## src/rtl/fp_accum_seq.sv

```systemverilog
// fp_accum_seq: buffers grouped FP32 operands and chains them through an external adder, one sum per group.
module fp_accum_seq #(
  parameter int FIFO_DEPTH = 4,
  parameter int TIMEOUT    = 64
) (
  input  logic        clk,
  input  logic        n_rst,
  input  logic        in_valid,
  output logic        in_ready,
  input  logic [31:0] in_data,
  input  logic        in_last,
  output logic [31:0] op1,
  output logic [31:0] op2,
  output logic        add_start,
  output logic        add_serv,
  input  logic        add_busy,
  input  logic        add_done,
  input  logic [31:0] add_result,
  output logic        sum_valid,
  input  logic        sum_ready,
  output logic [31:0] sum_data,
  output logic        timeout_err
);
  localparam int AW = $clog2(FIFO_DEPTH);
  localparam int WW = $clog2(TIMEOUT);
  localparam logic [AW:0] DEPTH = (AW+1)'(FIFO_DEPTH);
  localparam logic [WW-1:0] WD_MAX = WW'(TIMEOUT - 1);
  localparam logic [1:0] IDLE = 2'd0, ISSUE = 2'd1, WAIT = 2'd2, OUT = 2'd3;

  logic [32:0]   mem [FIFO_DEPTH];
  logic [AW-1:0] wr_ptr, rd_ptr;
  logic [AW:0]   count;
  logic [1:0]    state;
  logic [31:0]   acc;
  logic [WW-1:0] wdog;
  logic          last_q, empty, push, pop, go;
  logic [32:0]   head;

  assign empty     = count == '0;
  assign in_ready  = count != DEPTH;
  assign push      = in_valid & in_ready;
  assign head      = mem[rd_ptr];
  assign go        = state == ISSUE && !empty && !add_busy;
  assign pop       = (state == IDLE && !empty) || go;
  assign sum_valid = state == OUT;
  assign add_serv  = 1'b0;

  always_ff @(posedge clk)
    if (push) mem[wr_ptr] <= {in_last, in_data};

  always_ff @(posedge clk or negedge n_rst)
    if (!n_rst) begin
      wr_ptr <= '0;
      rd_ptr <= '0;
      count  <= '0;
    end else begin
      if (push) wr_ptr <= wr_ptr + 1'b1;
      if (pop) rd_ptr <= rd_ptr + 1'b1;
      if (push && !pop) count <= count + 1'b1;
      else if (pop && !push) count <= count - 1'b1;
    end

  always_ff @(posedge clk or negedge n_rst)
    if (!n_rst) begin
      state       <= IDLE;
      acc         <= '0;
      op1         <= '0;
      op2         <= '0;
      add_start   <= 1'b0;
      sum_data    <= '0;
      timeout_err <= 1'b0;
      wdog        <= '0;
      last_q      <= 1'b0;
    end else begin
      add_start <= 1'b0;
      case (state)
        IDLE: if (!empty) begin
          acc   <= head[31:0];
          state <= head[32] ? OUT : ISSUE;
          if (head[32]) sum_data <= head[31:0];
        end
        ISSUE: if (go) begin
          op1       <= acc;
          op2       <= head[31:0];
          last_q    <= head[32];
          add_start <= 1'b1;
          wdog      <= '0;
          state     <= WAIT;
        end
        // a silent adder is treated as having answered with the accumulator unchanged
        WAIT: if (add_done || wdog == WD_MAX) begin
          if (add_done) acc <= add_result;
          else timeout_err <= 1'b1;
          if (last_q) sum_data <= add_done ? add_result : acc;
          state <= last_q ? OUT : ISSUE;
        end else wdog <= wdog + 1'b1;
        default: if (sum_ready) state <= IDLE;
      endcase
    end
endmodule

```

## config.mk

```make
export PLATFORM = asap7
export DESIGN_NAME = fp_accum_seq
export DESIGN_NICKNAME = d
export VERILOG_FILES = /design/src/rtl/fp_accum_seq.sv
export SDC_FILE = /design/constraint.sdc
export NUM_CORES = 1
export LEC_CHECK = 0
export ABC_AREA = 1
export BUFFER_PORTS_ARGS = -buffer_cell BUFx2_ASAP7_75t_R
export CAP_MARGIN = 20
export CORE_MARGIN = 1.5
export CORE_UTILIZATION = 54
export CORNER = BC
export DETAILED_ROUTE_END_ITERATION = 7
export PLACE_DENSITY_LB_ADDON = 0.3
export SKIP_LAST_GASP = 1
export SYNTH_ARGS = -nofsm -noshare
export SYNTH_HDL_FRONTEND = slang
export SYNTH_SLANG_ARGS = --single-unit
```

## constraint.sdc

```tcl
# times in ps, capacitances in fF
create_clock -name clk -period 226 [get_ports clk]
set_clock_uncertainty 20 [all_clocks]
set_input_delay 45.2 -clock clk [delete_from_list [all_inputs] [get_ports clk]]
set_output_delay 45.2 -clock clk [all_outputs]
set_load 5 [all_outputs]
```

==> results.json, run 1 <==
{
  "outcome": "finished with violations",
  "violations": "negative setup slack",
  "io_pins": 172,
  "die_w_microns": 22.3,
  "die_y_microns": 22.3,
  "yosysMostFrequentCell": "OAI21x1",
  "num_vias": 15035,
  "max_cap_violations": 0,
  "drcViolationCount": 0,
  "grt_pass1_wl_microns": 6970,
  "firstDrtPassIters": 3,
  "worstHoldPathType": "in -> reg",
  "htreeDepth": 1,
  "drtIter0Drc": 271,
  "timing.fmax_mhz": 4120,
  "syn2layout_area_growth_pct": 28.3,
  "n_antenna_cell": 0,
  "synth_commonest_cells": "OAI21x1 (210), INVx1 (182), AO21x1 (169)",
  "grt_pass1_vias": 13594,
  "grt_max_degree": 44,
  "cts.path.max_buffers": 3,
  "drive_gt1_share_pct": 37.0,
  "worst_path_largest_cell_delay_ps": 43,
  "cp.arrival_ps": 177,
  "tightest_slew_ps": 86.7,
  "rsz0062_at_grt": "true",
  "synth.largest_area_cell": "DFFASRHQNx1",
  "crit_path_start_kind": "flip-flop",
  "post-place-ws_ps": -4.29,
  "hold_ws_ps": 3.26,
  "ant_nets": 0,
  "hold_viol": 0,
  "synthFlopType": "DFFASRHQNx1",
  "tritoncts": "built",
  "yosysSeqAreaShare_pct": 46.9,
  "worst_setup_path_end_kind": "output pin",
  "grt_overflow": 0,
  "yosys-top-cells-area": "DFFASRHQNx1 (28%), DFFHQNx1 (19%), OAI21x1 (12%)",
  "cts.clk_slew.worst_paths_ps": 13,
  "path_cells": "BUFx3, AND2x4, NAND2x2, BUFx6f",
  "required_ps": 161,
  "slowest_stage": "DFFASRHQNx1",
  "gp_congestion": 0.558,
  "cts_root_buffer": "BUFx4",
  "finalWorstPathRequiredPeriod_ps": 243,
  "ys_seq_elements": 278,
  "ys_types": 29,
  "finalNetCount": 2145,
  "clkLatencyLatePin_ps": 77,
  "netlist_instances": 1446,
  "clkSinkCount": 278,
  "initial_core_util_pct": 55.1,
  "syn_area_sq_um": 200,
  "max_slew_margin_pct": 72.9,
  "async_flop_share_pct": 52.5,
  "crit_fanout": 2,
  "vdd_drop_max_uv": 12400,
  "p_leak_nw": 137,
  "ys_warn_count": 1,
  "wl_per_cell_microns": 2.01,
  "via_per_inst": 6.72,
  "syn_avg_cell_area_sq_um": 0.138,
  "setup_violations": 81,
  "wl_microns": 4490,
  "post-route-period-util_pct": 107,
  "dp_hpwl_microns": 3090,
  "setup_ws_ps": -16.6,
  "crit_type": "reg -> out",
  "finalMaxSlewViolations": 0,
  "p_per_area_nw_per_um2": 49900,
  "portBuffers": 170,
  "cts_made_buffers": 31,
  "die-area_sq_um": 495,
  "placementRows": 70,
  "coreArea_sq_um": 363,
  "gr-usage-all-layers_pct": 10.4,
  "synth_top_area_share_pct": 27.6,
  "finalSetupTns_ps": -554
}
## cell families after synthesis
family	after synthesis	share of synthesized area (%)
AOI/OAI and AO/OA	554	30.0
xor gates and xnor gates	6	0.481
buffers and inverters	285	8.10
DFF	278	46.9
other	2	0.0437
and+or+nand+nor	321	14.5
## report_power, final
part | leakage [nW] | switching, mW | internal [mW]
registers | 37.4 | 0.613 | 3.42
logic | 92.9 | 4.15 | 3.15
clock network | 6.47 | 0.669 | 0.818
total | 137 | 5.44 | 7.39
## layer usage
metal / track usage (%) / vias to the layer above / routed length (microns)
M1: - / 5781 / -
M2: 25.8 / 8208 / 1680
M3: 21.0 / 920 / 2200
M4: 2.17 / 126 / 495
M5: 1.80 / 0 / 116
M6: 0 / 0 / 0
M7: 0 / - / 0
## what timing repair did
item | in CTS | in global routing
pin swaps | 1 | 20
setup buffers | 12 | 39
endpoints found under the setup margin | 60 | 93
endpoints found under the hold margin | 335 | 1
gates resized for setup | 6 | 65
hold buffers | 246 | 1
cloned | 0 | 10
## layout make-up
class,instances,area (sq um)
fillers,1772,106
flip-flops and latches,278,93.8
multi-input cells,881,90.5
repair buffers,548,45.8
inverters,187,8.31
clock buffers,49,7.29
tie cells,147,6.43
well taps,140,4.08
clock inverters,9,0.554
## state kept, by name, indices dropped and copies added (netlist names)
name         cells
state            2
wdog             6
rd_ptr           2
acc             32
mem            132
wr_ptr           2
op1             32
timeout_err      1
last_q           1
sum_data        32
op2             32
add_start        1
count            3
## stage by stage
step	total power [mW]	utilization, %	cells	cell area (sq um)
floorplan	9.48	-	1591	207
global placement	10.5	61.4	1875	223
detailed placement	10.6	61.4	1875	223
CTS	12.3	68.8	2191	250
global route	13.2	70.7	2239	257
finish	12.8	70.7	2239	257
## worst max-delay path: cells and delay by family (launching register included)
family	cells	cell delay [ps]
buffers and inverters	2	32
DFF	1	43
and+or+nand+nor	2	23
## worst paths after layout
kind	from	to	slack, ps	depth (start not counted)
max	count[0]	in_ready	-17	4
min	in_data[30]	mem[1][30]	3	6
min in group asynchronous	n_rst	op2[0]	4	5
max reg2reg	state[1]	sum_data[24]	-12	11
max in group asynchronous	n_rst	op1[28]	144	5
min reg2reg	mem[1][26]	mem[1][26]	14	1
## cells in the final DEF, fill, tap and decap left out, types with 5 or more instances in the layout
cell type,n
BUFx4,5
TIEHIx1,146
NOR2x2,5
NOR2x1,85
INVx1,181
AND2x2,101
OA21x2,37
OAI21x1,210
INVx2,11
BUFx6f,33
NAND2x1,107
BUFx2,407
OAI22x1,33
DFFHQNx1,132
AOI21x1,105
BUFx3,96
NAND2x2,8
AO21x1,169
DFFASRHQNx1,146
BUFx4f,12
BUFx8,28
BUFx12f,8
(Power assumes the default switching activity.)
==> run 2, diff against run 1 <==
Settings changed: RECOVER_POWER from default to 25.
==> results.json, run 2 (synthesized netlist as in run 1, its figures left out) <==
{
  "drcViolationCount": 0,
  "crit_type": "reg -> out",
  "p_total_mw": 12.8,
  "finalNetCount": 2145,
  "die_y_microns": 22.3,
  "grt_max_degree": 44,
  "violations": "negative setup slack",
  "setup_ws_ps": -16.7,
  "grt_overflow": 0,
  "io_pins": 172,
  "n_antenna_cell": 0,
  "htreeDepth": 1,
  "num_vias": 15078,
  "wl_per_cell_microns": 2.00,
  "placementRows": 70,
  "max_cap_violations": 0,
  "largest_reg_flops": 132,
  "dpl-instance-area_sq_um": 223,
  "worstHoldPathType": "in -> reg",
  "vdd_drop_max_uv": 12400,
  "wl_microns": 4490,
  "path_cells": "BUFx3, AND2x4, NAND2x2, BUFx6f",
  "grt_pass1_vias": 13594,
  "slowest_stage": "DFFASRHQNx1",
  "cp.arrival_ps": 177,
  "nFillCells": 1779,
  "hold_viol": 0,
  "crit_path_start_kind": "flip-flop",
  "stdcell_area_sq_um": 257,
  "ant_nets": 0,
  "cts_made_buffers": 31,
  "clkLatencyLatePin_ps": 77,
  "outcome": "finished with violations",
  "initial_core_util_pct": 55.1,
  "gr-usage-all-layers_pct": 10.4,
  "required_ps": 161,
  "drtIter0Drc": 269,
  "finalMaxSlewViolations": 0,
  "via_per_inst": 6.73,
  "timing.fmax_mhz": 4120,
  "p_leak_nw": 136,
  "final_cell_mix": "BUFx2 (415), OAI21x1 (210), INVx1 (181)",
  "finalSetupTns_ps": -589,
  "cts_root_buffer": "BUFx4",
  "syn2layout_area_growth_pct": 28.1,
  "post-place-ws_ps": -4.29,
  "firstDrtPassIters": 4,
  "finalWorstPathRequiredPeriod_ps": 243,
  "rsz0062_at_grt": "true",
  "cts.path.max_buffers": 3,
  "tritoncts": "built",
  "die_w_microns": 22.3,
  "coreArea_sq_um": 363,
  "post-route-period-util_pct": 107,
  "hold_ws_ps": 3.19,
  "portBuffers": 170,
  "grt_pass1_wl_microns": 6970,
  "setup_violations": 84,
  "clkSinkCount": 278,
  "die-area_sq_um": 495,
  "drive_gt1_share_pct": 37.0,
  "crit_fanout": 2,
  "final_common_cell": "BUFx2",
  "dp_hpwl_microns": 3090,
  "worst_setup_path_end_kind": "output pin",
  "worst_path_largest_cell_delay_ps": 43,
  "p_per_area_nw_per_um2": 50000,
  "regMostFlops": "mem",
  "cts.clk_slew.worst_paths_ps": 13,
  "tightest_slew_ps": 93.8,
  "gp_congestion": 0.558,
  "max_slew_margin_pct": 70.7
}
==> run 2: report_power, final <==
part	switching, mW	internal (mW)	total, mW
clock	0.669	0.819	1.49
sequential	0.614	3.42	4.03
combinational	4.15	3.15	7.31
total	5.44	7.39	12.8
==> run 2: worst max-delay path: cells and delay by family (launching register included) <==
kind,cells,cell delay [ps]
buffers and inverters,2,32
and+or+nand+nor,2,23
DFF,1,43
==> run 2: path summary, 6_finish.rpt <==
path                        startpoint      endpoint  slack (ps)  cells past startpoint
hold / removal             in_data[14]    mem[1][14]           3                      6
hold reg to reg             mem[2][28]    mem[2][28]          14                      1
setup reg to reg              state[1]  sum_data[24]         -12                     11
min in group asynchronous        n_rst        op2[0]           7                      5
max in group asynchronous        n_rst     wr_ptr[1]         139                      5
setup / recovery              count[0]      in_ready         -17                      4
==> run 2: cell type report <==
cell class                      instances  area, sq um  area share [%]
Multi-Input combinational cell        881         90.5            35.3
Tie cell                              147         6.43            2.51
Timing Repair Buffer                  548         45.5            17.8
Inverter                              187         8.31            3.24
Clock buffer                           49         7.29            2.84
Clock inverter                          9        0.554           0.216
Sequential cell                       278         93.8            36.6
Tap cell                              140         4.08            1.59
==> run 2: metal layers <==
| metal | track usage (%) | routed length (microns) | up-vias |
|---|---|---|---|
| M7 | 0 | 0 | - |
| M6 | 0 | 0 | 0 |
| M5 | 1.80 | 117 | 0 |
| M4 | 2.17 | 498 | 126 |
| M3 | 21.0 | 2200 | 949 |
| M2 | 25.8 | 1670 | 8222 |
| M1 | - | - | 5781 |
==> run 2: timing repair <==
action	4_1_cts	5_1_grt
endpoints found under the setup margin	60	93
pin swaps	1	20
cloned	0	10
setup buffers	12	39
endpoints found under the hold margin	335	1
hold buffers	246	1
gates resized for setup	6	65
==> run 2: stage by stage <==
step / util [%] / instances
after floorplan: - / 1591
after global placement: 61.4 / 1875
after detailed placement: 61.4 / 1875
after CTS: 68.8 / 2191
after global routing: 70.6 / 2239
final: 70.6 / 2239
==> run 3, diff against run 2 <==
Settings changed: PLACE_DENSITY_LB_ADDON 0.3 to 0.08.
Clock period 226 ps to 210 ps, I/O delays scaled along.
==> results.json, run 3 (synthesized netlist as in run 1, its figures left out) <==
{
  "outcome": "finished with violations",
  "violations": "negative setup slack",
  "tritoncts": "built",
  "finalWorstPathRequiredPeriod_ps": 245,
  "nFillCells": 1759,
  "timing.fmax_mhz": 4080,
  "setup_ws_ps": -34.9,
  "slowest_stage": "DFFASRHQNx1",
  "firstDrtPassIters": 4,
  "crit_path_start_kind": "flip-flop",
  "rsz0062_at_grt": "true",
  "ant_nets": 0,
  "gr-usage-all-layers_pct": 10.9,
  "drcViolationCount": 0,
  "die_w_microns": 22.3,
  "initial_core_util_pct": 55.1,
  "post-place-ws_ps": -10.8,
  "clkLatencyLatePin_ps": 71,
  "hold_ws_ps": 3.08,
  "die_y_microns": 22.3,
  "grt_pass1_vias": 13494,
  "fin_util_pct": 76.8,
  "worst_path_largest_cell_delay_ps": 43,
  "wl_m2_microns": 1850,
  "grt_overflow": 0,
  "max_slew_margin_pct": 38.6,
  "worst_setup_path_end_kind": "output pin",
  "final_common_cell": "BUFx2",
  "wl_microns": 5060,
  "clkSinkCount": 278,
  "p_per_area_nw_per_um2": 55200,
  "p_leak_nw": 166,
  "required_ps": 148,
  "coreArea_sq_um": 363,
  "tightest_slew_ps": 197,
  "grt_max_degree": 56,
  "cts.clk_slew.worst_paths_ps": 12,
  "final_cell_mix": "BUFx2 (270), OAI21x1 (210), BUFx3 (193)",
  "post-route-period-util_pct": 117,
  "htreeDepth": 2,
  "finalMaxSlewViolations": 0,
  "num_vias": 15718,
  "worstHoldPathType": "in -> reg",
  "vdd_drop_max_uv": 15300,
  "setup_violations": 239,
  "regMostFlops": "mem",
  "cpMostUsedCell": "BUFx3",
  "cts_made_buffers": 34,
  "hold_viol": 0,
  "finalNetCount": 2186,
  "max_cap_violations": 0,
  "wl_m3_microns": 2600,
  "cts.path.max_buffers": 3,
  "crit_fanout": 2,
  "placementRows": 70,
  "drive_gt1_share_pct": 43.9,
  "dr_wl_m4_microns": 499,
  "ff2ff_setup_slack_ps": -24,
  "finalSetupTns_ps": -2359,
  "n_antenna_cell": 0,
  "path_cells": "BUFx3, AND2x4, NAND2x2, BUFx3, BUFx6f",
  "gp_congestion": 0.565,
  "wl_per_cell_microns": 2.22,
  "cts_root_buffer": "BUFx4",
  "path_buf_inv": 3,
  "die-area_sq_um": 495,
  "cp_top_family": "buffers and inverters",
  "syn2layout_area_growth_pct": 39.4,
  "portBuffers": 170,
  "drtIter0Drc": 257,
  "cp.arrival_ps": 183,
  "largest_reg_flops": 132,
  "io_pins": 172,
  "via_per_inst": 6.91,
  "dp_hpwl_microns": 3090,
  "crit_type": "reg -> out",
  "grt_pass1_wl_microns": 7150
}
==> run 3: cell count changes in the layout (fill, tap and decap cells not counted), moves of 23 or more <==
cell	change
NAND2x2	+46
BUFx12f	+29
INVx1	-32
NOR2x2	+47
NOR2x1	-47
BUFx6f	+33
BUFx2	-145
BUFx3	+102
NAND2x1	-46
INVx2	+23
==> run 3: power by group <==
group          switching (mW)  internal [mW]
clock network           0.723           1.01
logic                    4.94           4.33
registers               0.715           3.68
total                    6.37           9.02
==> run 3: final cells by class <==
cell class / count / area [sq um] / area share [%]
inverters: 187 / 8.86 / 3.18
clock buffers: 57 / 8.57 / 3.07
tie cells: 147 / 6.43 / 2.30
well taps: 140 / 4.08 / 1.46
multi-input cells: 882 / 97.5 / 34.9
repair buffers: 585 / 59.8 / 21.4
flip-flops and latches: 278 / 93.8 / 33.6
==> run 3: layer usage <==
metal	global-route usage, %	share of wire (%)
M7	0	0
M6	0	0
M5	1.98	2.2
M4	2.24	9.9
M3	22.2	51
M2	26.6	36
==> run 3: path summary, 6_finish.rpt <==
| kind | startpoint | endpoint | depth (start not counted) |
|---|---|---|---|
| min reg2reg | mem[2][0] | mem[2][0] | 1 |
| max | count[0] | in_ready | 5 |
| max reg2reg | count[1] | op1[24] | 10 |
| min in group asynchronous | n_rst | state[1] | 5 |
| min | in_data[20] | mem[1][20] | 6 |
| max in group asynchronous | n_rst | op1[3] | 5 |
==> run 3: repair_timing <==
| action | 4_1_cts | 5_1_grt |
|---|---|---|
| hold buffers | 179 | 0 |
| endpoints found under the setup margin | 148 | 329 |
| setup buffers | 33 | 76 |
| gates cloned | 13 | 30 |
| pin swaps | 9 | 33 |
| gates resized for setup | 103 | 318 |
| hold endpoints to repair | 258 | 0 |
==> run 3: metrics by stage <==
step                      power (mW)  area, sq um  instances
after floorplan                 10.4          209       1591
after global placement          11.6          227       1899
after detailed placement        11.7          227       1899
after CTS                       14.2          258       2181
after global routing            15.8          279       2276
final                           15.4          279       2276
==> run 3: worst reg2reg max path: stages, from the launching register on <==
cell         delay [ps]
DFFASRHQNx1          46
BUFx3                20
NAND2x2              11
NOR2x2               13
BUFx6f               17
NOR2x2               16
INVx5                13
BUFx12f              18
BUFx12f              24
NOR2x2               10
AO21x1               12
